[config.mk]
export PLATFORM = asap7
export DESIGN_NAME = fsm_seq_sched
export DESIGN_NICKNAME = d
export VERILOG_FILES = /design/src/rtl/fsm_seq_sched.sv
export SDC_FILE = /design/constraint.sdc
export NUM_CORES = 1
export LEC_CHECK = 0
export BUFFER_PORTS_ARGS = -buffer_cell BUFx3_ASAP7_75t_R
export CAP_MARGIN = 20
export CORE_MARGIN = 1
export CORE_UTILIZATION = 55
export CORNER = WC
export DETAILED_ROUTE_END_ITERATION = 8
export GPL_ROUTABILITY_DRIVEN = 0
export GPL_TIMING_DRIVEN = 0
export PLACE_DENSITY = 0.81
export SETUP_SLACK_MARGIN = 50.0
export SLEW_MARGIN = 25
export SYNTH_ARGS = -nofsm -noshare
export SYNTH_HDL_FRONTEND = slang
export SYNTH_SLANG_ARGS = --single-unit
[constraint.sdc]
# times in ps, capacitances in fF
create_clock -name clk -period 731 [get_ports clk]
set_clock_uncertainty 15 [all_clocks]
set_input_delay 0 -clock clk [delete_from_list [all_inputs] [get_ports clk]]
set_output_delay 0 -clock clk [all_outputs]
set_load 0.5 [all_outputs]
[src/rtl/fsm_seq_sched.sv]
// fsm_seq_sched: shares one bit-serial sequence-detector engine among N requesters.
//
// A round-robin arbiter picks one requester. The block resets the engine, shifts the
// granted word in one bit per clock and counts the engine's x==1 and x==2 pulses.
// It then returns the counts, the final y level and the requester id on a
// valid/ready response port.
//
// Ports:
//   clk, rst        clock, synchronous active-high reset
//   req_valid_i     per-requester word available
//   req_ready_o     one-hot grant (combinational, IDLE only)
//   req_data_i      N packed W-bit words, requester k at [k*W +: W]
//   rsp_valid_o     result available (DONE)
//   rsp_ready_i     result consumed
//   rsp_id_o        requester that produced the result
//   rsp_cnt_a_o     saturating count of eng_x==1 pulses
//   rsp_cnt_b_o     saturating count of eng_x==2 pulses
//   rsp_y_o         engine y sampled in DRAIN
//   eng_rst_o       engine synchronous reset
//   eng_i_o         engine serial input
//   eng_x_i         engine event output (registered in engine)
//   eng_y_i         engine level output (registered in engine)
//
// Build option: FSM_SEQ_SCHED_MSB_FIRST_EN shifts each word MSB first instead of LSB first.
module fsm_seq_sched #(
  parameter int unsigned N   = 4,
  parameter int unsigned W   = 8,
  parameter int unsigned CW  = 4,
  parameter int unsigned IDW = 2
) (
  input  logic           clk,
  input  logic           rst,
  input  logic [N-1:0]   req_valid_i,
  output logic [N-1:0]   req_ready_o,
  input  logic [N*W-1:0] req_data_i,
  output logic           rsp_valid_o,
  input  logic           rsp_ready_i,
  output logic [IDW-1:0] rsp_id_o,
  output logic [CW-1:0]  rsp_cnt_a_o,
  output logic [CW-1:0]  rsp_cnt_b_o,
  output logic           rsp_y_o,
  output logic           eng_rst_o,
  output logic           eng_i_o,
  input  logic [7:0]     eng_x_i,
  input  logic           eng_y_i
);

  localparam int unsigned BW = (W > 1) ? $clog2(W) : 1;

  typedef enum logic [2:0] {StIdle, StClr, StShift, StDrain, StDone} state_e;

  state_e         state_q, state_d;
  logic [IDW-1:0] rr_q, rr_d;
  logic [IDW-1:0] id_q, id_d;
  logic [W-1:0]   word_q, word_d;
  logic [BW-1:0]  bit_q, bit_d;
  logic [CW-1:0]  cnt_a_q, cnt_a_d;
  logic [CW-1:0]  cnt_b_q, cnt_b_d;
  logic           y_q, y_d;

  logic [2*N-1:0] req_dbl;
  logic [N-1:0]   req_rot;
  logic           gnt_found;
  int unsigned    gnt_k;
  logic [W-1:0]   word_sel;
  logic           sample;

  // Round-robin search: rotate the request vector so the pointer lands on bit 0, take the
  // lowest set bit, then map the offset back to a requester index.
  always_comb begin
    req_dbl   = {req_valid_i, req_valid_i} >> rr_q;
    req_rot   = req_dbl[N-1:0];
    gnt_found = 1'b0;
    gnt_k     = 0;
    for (int unsigned i = 0; i < N; i++) begin
      if (!gnt_found && req_rot[i]) begin
        gnt_found = 1'b1;
        gnt_k     = 32'(rr_q) + i;
        if (gnt_k >= N) gnt_k = gnt_k - N;
      end
    end
    word_sel = '0;
    for (int unsigned k = 0; k < N; k++) begin
      if (k == gnt_k) word_sel = req_data_i[k*W +: W];
    end
  end

  // eng_x lags eng_i by one cycle: skip the first SHIFT cycle, pick up the last bit in DRAIN.
  assign sample = ((state_q == StShift) && (bit_q != '0)) || (state_q == StDrain);

  always_comb begin
    state_d = state_q;
    rr_d    = rr_q;
    id_d    = id_q;
    word_d  = word_q;
    bit_d   = bit_q;
    cnt_a_d = cnt_a_q;
    cnt_b_d = cnt_b_q;
    y_d     = y_q;

    case (state_q)
      StIdle: begin
        if (gnt_found) begin
          state_d = StClr;
          word_d  = word_sel;
          id_d    = IDW'(gnt_k);
          rr_d    = IDW'((gnt_k + 1) % N);
          cnt_a_d = '0;
          cnt_b_d = '0;
        end
      end
      StClr: begin
        bit_d   = '0;
        state_d = StShift;
      end
      StShift: begin
        if (bit_q == BW'(W - 1)) state_d = StDrain;
        else                     bit_d   = bit_q + 1'b1;
      end
      StDrain: begin
        y_d     = eng_y_i;
        state_d = StDone;
      end
      StDone: begin
        if (rsp_ready_i) state_d = StIdle;
      end
      default: state_d = StIdle;
    endcase

    if (sample) begin
      if (eng_x_i == 8'd1 && cnt_a_q != '1) cnt_a_d = cnt_a_q + 1'b1;
      if (eng_x_i == 8'd2 && cnt_b_q != '1) cnt_b_d = cnt_b_q + 1'b1;
    end
  end

  always_comb begin
    eng_i_o = 1'b0;
    if (state_q == StShift) begin
`ifdef FSM_SEQ_SCHED_MSB_FIRST_EN
      eng_i_o = word_q[BW'(W - 1) - bit_q];
`else
      eng_i_o = word_q[bit_q];
`endif
    end
  end

  assign req_ready_o = (state_q == StIdle && gnt_found) ? (N'(1) << gnt_k) : '0;
  assign eng_rst_o   = rst | (state_q == StClr);
  assign rsp_valid_o = (state_q == StDone);
  assign rsp_id_o    = id_q;
  assign rsp_cnt_a_o = cnt_a_q;
  assign rsp_cnt_b_o = cnt_b_q;
  assign rsp_y_o     = y_q;

  always_ff @(posedge clk) begin
    if (rst) begin
      state_q <= StIdle;
      rr_q    <= '0;
      id_q    <= '0;
      word_q  <= '0;
      bit_q   <= '0;
      cnt_a_q <= '0;
      cnt_b_q <= '0;
      y_q     <= 1'b0;
    end else begin
      state_q <= state_d;
      rr_q    <= rr_d;
      id_q    <= id_d;
      word_q  <= word_d;
      bit_q   <= bit_d;
      cnt_a_q <= cnt_a_d;
      cnt_b_q <= cnt_b_d;
      y_q     <= y_d;
    end
  end

endmodule

==> out/results.txt, run 1 <==
Syn Nets - 284
# IOs - 66
Internal power - 0.0913 mW
Final setup viols - 0
Die H - 9.11 um
Initial DRC count - 90
CP max FO - 7
Share of the synthesized area in the top cell type - 28.3%
Area leader, netlist - DFFHQNx1
Hold buffers post-CTS - 51
XOR/XNOR Fraction of Synth Area - 0.577%
Gr busiest metal - M3
DR WL M3 - 308 um
RSZ-0062 raised after global routing - false
Crit share post-route - 68.9%
Routed M4 length - 61 um
Dpl hpwl - 450 um
Leak - 534 nW
Core box area - 49.7 um2
Filler cells - 239
# nets final - 404
CP Capture Type - output port
Vias - 2586
Switching power - 0.0418 mW
Final hold violations - 0
Most common cell after layout, fill and taps aside - BUFx2
Total gr overflow - 0
Chip width - 9.11 um
Hold slack - 4.79 ps
Largest net degree at the start of global routing - 17
Clock Path Buffers - 2
Clock share of power - 18.9%
Crit Path Class - register to output port
DRT Wirelength - 628 um
CP Launch Type - register
Simple-Gate Fraction of Synth Area - 22.7%
Site row count - 26
Vias in the first global route - 2497
Share of power burned in registers - 33.6%
Sink Count - 27
First-pass GRT wire length - 1.02 mm
CTS tree - built
Root Driver - BUFx2
M2 usage - 19.5%
CTS resizes - 0
Post-Route Setup TNS - 0 ps
Max_slew headroom - 63.4%
Die ar. - 82.9 um2
Compound-Gate Fraction of Synth Area - 35.4%
Synth warn - 1
Share of cells above drive strength 1 - 56.9%
Syn_area_per_cell - 0.118 um2
Diode count - 0
Crit path time final - 504 ps
Critical Path AT - 489 ps
CTS clk-pin slew, worst paths - 79 ps
H-Tree Depth - 1
PortBufs - 64
Comb pwr share - 47.5%
Clock latency on the worst-skew pair - 80 ps
Synth top area cells - DFFHQNx1, OA211x2, AO21x1
Iteration count of the initial detailed-routing pass - 4
Postcts setup bufs - 0
Largest family of logic cells by synthesized area - compound AO/OA/AOI/OAI gates
Grt M3 use - 20.8%
Synth unique cells - 28
Peak supply drop - 1.46 mV
Mapped Area - 27.8 um2
Layout overhead on the synthesized area - 41.4%
All-Layer GR Usage - 9.70%
F_max - 1980 MHz
Drt drc - 0
Register area share after synthesis - 28.3%
Mapped Cells - 236
Initial Utilization - 55.9%
Transition time of the tightest slew-check pin - 117 ps
M2 WL - 224 um
Cts bufs inserted - 3
Post-DRT Antenna Nets - 0
Status - finished clean
Seq cells post-synth - 27
Routed len/inst - 1.54 um
Sw Share - 31.3%
Hold Crit Class - primary input to register
Final Max Tran Viols - 0
Vias/cell - 6.35
M4 layer usage reported by global route - 2.88%
Most frequent cells in the layout - BUFx2, BUFx3, INVx1, OA211x2, DFFHQNx1
Worst path required time - 716 ps
Maxcap violations - 0
Adder-cell area share of the yosys netlist - 0%
Power Dens Cells - 3400 nW/um2
## state kept, by name, summed over array words and instances, names as in the netlist
signal,count
state_q,3
rr_q,2
rsp_y_o,1
bit_q,3
word_q,8
rsp_id_o,2
rsp_cnt_b_o,4
rsp_cnt_a_o,4
## layout make-up
cell class | count | area, um2 | area share [%]
timing repair buffer | 115 | 9.32 | 23.7
buffer | 27 | 2.25 | 5.72
inverter | 31 | 1.36 | 3.45
tap | 52 | 1.52 | 3.86
clock buffer | 4 | 0.656 | 1.67
sequential | 27 | 7.87 | 20.1
multi-input combinational | 151 | 16.3 | 41.5
## cell usage after synthesis
cell	n
AND4x1	3
BUFx2	20
OA31x2	1
AND3x1	10
AND2x2	3
AOI21x1	8
AO222x2	4
OA221x2	4
OR4x1	5
AO21x1	26
OA21x2	8
NAND2x1	12
OR5x1	1
NAND3x1	2
OR2x2	3
AO32x1	2
OAI21x1	3
OR3x1	7
BUFx6f	3
INVx1	31
NOR3x1	3
NOR2x1	13
BUFx3	4
OR5x2	1
XOR2x2	1
DFFHQNx1	27
OR4x2	2
OA211x2	29
## critical path, cell delays in order, from the launching register on
cell	delay, ps
DFFHQNx1	89
BUFx3	39
NAND2x1	17
AO21x1	29
OA211x2	54
BUFx2	47
NAND2x1	67
NOR2x1	33
BUFx3	33
## power by group through the flow
stage               Combinational (mW)  Clock [mW]  Sequential, mW
finish                          0.0635      0.0252          0.0449
global route                    0.0662      0.0262          0.0452
CTS                             0.0629      0.0254          0.0449
detailed placement              0.0560           0          0.0463
global placement                0.0557           0          0.0463
floorplan                       0.0441           0          0.0460
## worst paths after layout
| check | slack (ps) | end | cells after the start | start |
|---|---|---|---|---|
| min | 5 | rsp_cnt_a_o[0] | 6 | eng_x_i[0] |
| min reg2reg | 100 | state_q[0] | 1 | state_q[2] |
| max | 227 | req_ready_o[3] | 8 | rr_q[1] |
| max reg2reg | 250 | rsp_cnt_b_o[3] | 7 | state_q[1] |
## metrics by stage
stage	cell area, um2	worst slack [ps]	power, mW	util [%]	cells
finish	39.3	227	0.134	79.1	407
detailed placement	34.9	258	0.102	70.3	352
floorplan	27.8	276	0.0901	-	236
global route	39.3	208	0.138	79.1	407
global placement	34.9	259	0.102	70.3	352
CTS	39.3	228	0.133	79.1	407
## kinds of logic (layout without fill, tap and decap cells)
kind of cell | count (synthesis) | after routing
AOI/OAI and AO/OA | 85 | 85
and+or+nand+nor | 65 | 65
buffers and inverters | 58 | 177
DFF | 27 | 27
xor gates and xnor gates | 1 | 1
## routing by layer
| metal | vias up | share of wire, % |
|---|---|---|
| M4 | 34 | 9.7 |
| M6 | 0 | 0 |
| M3 | 157 | 49 |
| M7 | - | 0 |
| M2 | 1321 | 36 |
| M1 | 1074 | - |
| M5 | 0 | 5.4 |
Power figures use the tool's default switching activity.
==> run 2, diff against run 1 <==
CORE_UTILIZATION = 48   (was 55)
PLACE_DENSITY = 0.75   (was 0.81)
clock period = 430 ps   (was 731 ps; I/O delays follow)
==> out/results.txt, run 2 (same netlist as run 1, synthesis figures left out) <==
Die H - 9.61 um (+5.5%)
Total gr overflow - 0 (unchanged)
Leak - 641 nW (+20%)
CP startpoint - state_q[1]
RSZ-0062 raised after global routing - true
Comb pwr share - 57.1% (+9.6 points)
Peak supply drop - 1.96 mV (+34%)
Diode count - 0 (unchanged)
Final non-filler cell area - 44.1 um2 (+12%)
DRT Wirelength - 727 um (+16%)
R2R cell count - 7 (unchanged)
Most common cell after layout, fill and taps aside - BUFx3
Final WS setup - -33.9 ps (-261 ps)
Post-Route Setup TNS - -220 ps (-220 ps)
Clock share of power - 12.5% (-6.4 points)
Vias in the first global route - 2611 (+4.6%)
Site row count - 27 (+3.8%)
Most frequent cells in the layout - BUFx3, BUFx2, INVx1, OA211x2, DFFHQNx1
Largest net degree at the start of global routing - 16 (-1)
Crit path time final - 464 ps
# IOs - 66 (unchanged)
PortBufs - 64 (unchanged)
CTS clk-pin slew, worst paths - 71 ps (-8 ps)
Sink Count - 27 (unchanged)
Vias - 2748 (+6.3%)
Crit Path Class - register to register
Worst slack at placement - -33.6 ps (-291 ps)
Core box area - 55.1 um2 (+11%)
Worst path required time - 477 ps (-239 ps)
Share of cells above drive strength 1 - 62.5% (+5.6 points)
CP Launch Type - register
R2r startpoint - state_q[1]
CTS tree - built
H-Tree Depth - 1 (unchanged)
First-pass GRT wire length - 1.15 mm (+12%)
Switching power - 0.0797 mW (+91%)
Critical Path AT - 511 ps (+22 ps)
Drt drc - 0 (unchanged)
Initial DRC count - 37 (-59%)
Sw Share - 31.7% (+0.38 points)
Hold slack - 0.555 ps (-4.23 ps)
Placed cell count - 354 (+0.57%)
CP Capture Type - register
Final hold violations - 0 (unchanged)
FF-to-FF End - rsp_cnt_a_o[3]
Max FFs per register - 8 (unchanged)
Routed len/inst - 1.66 um (+7.6%)
All-Layer GR Usage - 9.67% (-0.035 points)
F_max - 2160 MHz
Iteration count of the initial detailed-routing pass - 3 (-1)
Initial Utilization - 50.4% (-5.5 points)
Final setup viols - 12 (+12)
Failing checks - setup timing
Transition time of the tightest slew-check pin - 90.5 ps (-26.7 ps)
Clock latency on the worst-skew pair - 79 ps (about the same)
Final Max Tran Viols - 0 (unchanged)
Chip width - 9.61 um (+5.5%)
Cell Count, Final, Fillers Out - 438 (+7.6%)
Cell Area, Placed - 35.3 um2 (+1.1%)
Share of power burned in registers - 30.4% (-3.2 points)
Largest reg by FF count - word_q
Maxcap violations - 0 (unchanged)
Dpl hpwl - 458 um (+1.7%)
Setup crit end - rsp_cnt_a_o[3]
Hold Crit Class - primary input to register
Root Driver - BUFx2
Power Dens Cells - 5710 nW/um2 (+68%)
Post-DRT Antenna Nets - 0 (unchanged)
Status - finished with violations
Crit share post-route - 108%
Max_slew headroom - 71.7% (+8.3 points)
Clock Path Buffers - 2 (unchanged)
Cts bufs inserted - 3 (unchanged)
CP max FO - 6 (-1)
# nets final - 433 (+7.2%)
Internal power - 0.171 mW (+88%)
R2R Setup Slk - -34 ps (-284 ps)
Vias/cell - 6.27 (-1.3%)
Die ar. - 92.3 um2 (+11%)
Layout overhead on the synthesized area - 58.7%
==> run 2: cell types whose count changed in the layout (fill, tap and decap cells not counted), sizes merged <==
cell	before	now
BUF	146	175
==> run 2: area by class of cell <==
type	instances	area [um2]
well taps	54	1.57
repair buffers	144	12.8
plain buffers	27	3.12
multi-input cells	151	16.9
fillers	260	11.0
flip-flops and latches	27	7.87
clock buffers	4	0.423
inverters	31	1.37
==> run 2: power by group through the flow <==
stage	clock, mW	sequential [mW]	combinational (mW)
global placement	0	0.0785	0.0974
floorplan	0	0.0782	0.0775
detailed placement	0	0.0785	0.0977
global route	0.0333	0.0771	0.149
finish	0.0314	0.0765	0.144
CTS	0.0315	0.0762	0.128
==> run 2: how the worst min path moves through the flow <==
stage / start / endpoint / slack [ps] / cells after the start
6_report: req_data_i[5] / word_q[5] / 0.6 / 4
5_1_grt: req_data_i[18] / word_q[2] / -0.9 / 4
3_5_place_dp: req_data_i[1] / word_q[1] / 62 / 3
4_1_cts: req_data_i[5] / word_q[5] / 0.5 / 4
2_1_floorplan: eng_x_i[1] / rsp_cnt_b_o[0] / 38 / 3
3_3_place_gp: req_data_i[1] / word_q[1] / 61 / 3
==> run 2: critical path: stages (launching register included) <==
cell	delay [ps]
DFFHQNx1	95
BUFx6f	33
OR4x1	50
OR5x1	93
NOR3x1	52
AND3x1	47
OA211x2	39
BUFx3	24
==> run 2: stage by stage <==
stage	power (mW)	util, %
2_1_floorplan	0.156	-
3_3_place_gp	0.176	64.0
3_5_place_dp	0.176	64.0
4_1_cts	0.235	76.8
5_1_grt	0.259	80.0
6_report	0.252	80.0
==> run 2: routing by layer <==
| metal | wire length, um | GRT usage [%] | up-vias |
|---|---|---|---|
| M2 | 258 | 20.8 | 1419 |
| M7 | 0 | 0 | - |
| M3 | 366 | 20.2 | 170 |
| M6 | 0 | 0 | 0 |
| M4 | 73 | 2.69 | 27 |
| M1 | - | - | 1132 |
| M5 | 28 | 3.10 | 0 |
==> run 2: repair_timing <==
| item | 4_1_cts | 5_1_grt |
|---|---|---|
| endpoints found under the setup margin | 24 | 28 |
| hold buffers | 40 | 0 |
| setup buffers | 24 | 15 |
| pin swaps | 11 | 9 |
| cloned | 1 | 0 |
| resized for setup | 40 | 19 |
| hold endpoints to repair | 16 | 0 |
==> run 3, diff against run 2 <==
BUFFER_PORTS_ARGS = not set   (was -buffer_cell BUFx3_ASAP7_75t_R)
CORE_UTILIZATION = 57   (was 48)
DONT_BUFFER_PORTS = 1   (was not set)
PLACE_DENSITY = 0.74   (was 0.75)
==> out/results.txt, run 3 (same netlist as run 1, synthesis figures left out) <==
Status - finished with violations
Failing checks - hold timing, setup timing
Routed M4 length - 116 um (+59%)
Final setup viols - 18 (+6)
Maxcap violations - 0 (unchanged)
Diode count - 0 (unchanged)
Root Driver - BUFx2
Worst path required time - 480 ps (+3 ps)
Die H - 8.98 um (-6.5%)
CP max FO - 4 (-2)
First-pass GRT wire length - 1.36 mm (+18%)
Dpl hpwl - 448 um (-2.2%)
Peak supply drop - 2.03 mV (+3.4%)
Crit share post-route - 106% (-2.0 points)
Total gr overflow - 0 (unchanged)
CTS clk-pin slew, worst paths - 82 ps (+11 ps)
FF-to-FF End - rsp_cnt_b_o[1]
Largest reg by FF count - word_q
Clock latency on the worst-skew pair - 81 ps (+2 ps)
RSZ-0062 raised after global routing - true
Cell Count, Final, Fillers Out - 414 (-5.5%)
Setup crit end - rsp_cnt_b_o[1]
Vias/cell - 7.38 (+18%)
Layout overhead on the synthesized area - 50.1%
Crit Path Class - register to register
CTS tree - built
Most frequent cells in the layout - BUFx2, INVx1, OA211x2, DFFHQNx1, AO21x1
Crit path time final - 455 ps (-8.65 ps)
Placed cell count - 286 (-19%)
Worst slack at placement - -32.5 ps (+1.11 ps)
R2r startpoint - state_q[1]
M2 WL - 268 um (+3.9%)
R2R Setup Slk - -25 ps (+9 ps)
Iteration count of the initial detailed-routing pass - 4 (+1)
Sink Count - 27 (unchanged)
F_max - 2200 MHz (+1.9%)
Power Dens Cells - 6190 nW/um2 (+8.3%)
Post-DRT Antenna Nets - 0 (unchanged)
Clock Path Buffers - 2 (unchanged)
Chip width - 8.98 um (-6.5%)
# IOs - 66 (unchanged)
Hold slack - -1.50 ps (-2.06 ps)
Max FFs per register - 8 (unchanged)
# nets final - 413 (-4.6%)
PortBufs - 0 (-100%)
Initial DRC count - 45 (+22%)
H-Tree Depth - 1 (unchanged)
Site row count - 25 (-7.4%)
DR WL M3 - 482 um (+32%)
Initial Utilization - 59.5% (+9.1 points)
R2R cell count - 7 (unchanged)
Transition time of the tightest slew-check pin - 97.3 ps (+6.81 ps)
Final WS setup - -25.2 ps (+8.65 ps)
Filler cells - 141 (-46%)
Final Max Tran Viols - 0 (unchanged)
Post-Route Setup TNS - -217 ps (+2.28 ps)
Final hold violations - 1 (+1)
Die ar. - 80.6 um2 (-13%)
Cts bufs inserted - 3 (unchanged)
Most common cell after layout, fill and taps aside - BUFx2
Critical Path AT - 505 ps (-5 ps)
Leak - 571 nW (-11%)
CP Capture Type - register
All-Layer GR Usage - 13.7% (+4.0 points)
Vias in the first global route - 2819 (+8.0%)
Max_slew headroom - 69.6% (-2.1 points)
CP Launch Type - register
Drt drc - 0 (unchanged)
DRT Wirelength - 926 um (+27%)
Routed len/inst - 2.24 um (+35%)
Hold Crit Class - primary input to register
Share of cells above drive strength 1 - 61.5% (-0.96 points)
CP startpoint - state_q[1]
Largest net degree at the start of global routing - 17 (+1)
Vias - 3054 (+11%)
Core box area - 46.7 um2 (-15%)
-- run 3: changes by cell type in the layout (fill, tap and decap cells not counted), sizes merged --
cell / change
BUF: -20
-- run 3: timing repair --
action                                  4_1_cts  5_1_grt
resized for setup                            40       26
endpoints found under the hold margin        19        2
endpoints found under the setup margin       24       28
setup buffers                                23       12
pin swaps                                    24       24
cloned                                        3        1
hold buffers                                 83        2
-- run 3: cell type report --
cell class | count | area [um2] | share of cell area (%)
multi-input combinational | 151 | 17.1 | 41.1
inverter | 31 | 1.44 | 3.46
buffer | 27 | 2.99 | 7.17
sequential | 27 | 7.87 | 18.9
timing repair buffer | 124 | 10.1 | 24.3
tap | 50 | 1.46 | 3.50
clock buffer | 4 | 0.656 | 1.57
-- run 3: how the worst min path moves through the flow --
| stage | start | endpoint | cells past startpoint | slack (ps) |
|---|---|---|---|---|
| 6_report | req_valid_i[3] | state_q[0] | 4 | -2 |
| 5_1_grt | req_valid_i[3] | state_q[0] | 4 | 0.9 |
| 4_1_cts | req_valid_i[3] | state_q[0] | 4 | 1 |
| 3_5_place_dp | req_data_i[2] | word_q[2] | 2 | 40 |
| 3_3_place_gp | req_data_i[2] | word_q[2] | 2 | 40 |
| 2_1_floorplan | eng_x_i[1] | rsp_cnt_b_o[0] | 3 | 38 |
-- run 3: worst max-delay path, stage by stage (launching register included) --
cell and delay (ps):
DFFHQNx1 95, BUFx6f 32, OR4x1 49, OR5x1 94, OR4x1 77, OAI21x1 16, AO32x1 37, BUFx3 25
-- run 3: power breakdown --
group / total [mW] / internal [mW] / switching, mW
logic: 0.138 / 0.0770 / 0.0605
registers: 0.0765 / 0.0719 / 0.00456
clock network: 0.0433 / 0.0240 / 0.0193
total: 0.258 / 0.173 / 0.0844
-- run 3: stage by stage --
step           cell area (um2)  power, mW  utilization, %
3_3_place_gp              29.6      0.163            63.3
6_report                  41.7      0.258            89.3
4_1_cts                   39.6      0.237            84.9
5_1_grt                   41.7      0.262            89.3
3_5_place_dp              29.6      0.164            63.3
2_1_floorplan             28.1      0.156               -
-- run 3: per-layer routing --
| metal | share of wire [%] | GRT usage [%] | up-vias |
|---|---|---|---|
| M5 | 5.9 | 6.21 | 2 |
| M3 | 52 | 31.1 | 323 |
| M2 | 29 | 24.1 | 1577 |
| M4 | 13 | 4.51 | 58 |
| M1 | - | - | 1092 |
| M6 | 0 | 0 | 2 |
| M7 | 0.22 | 0 | - |
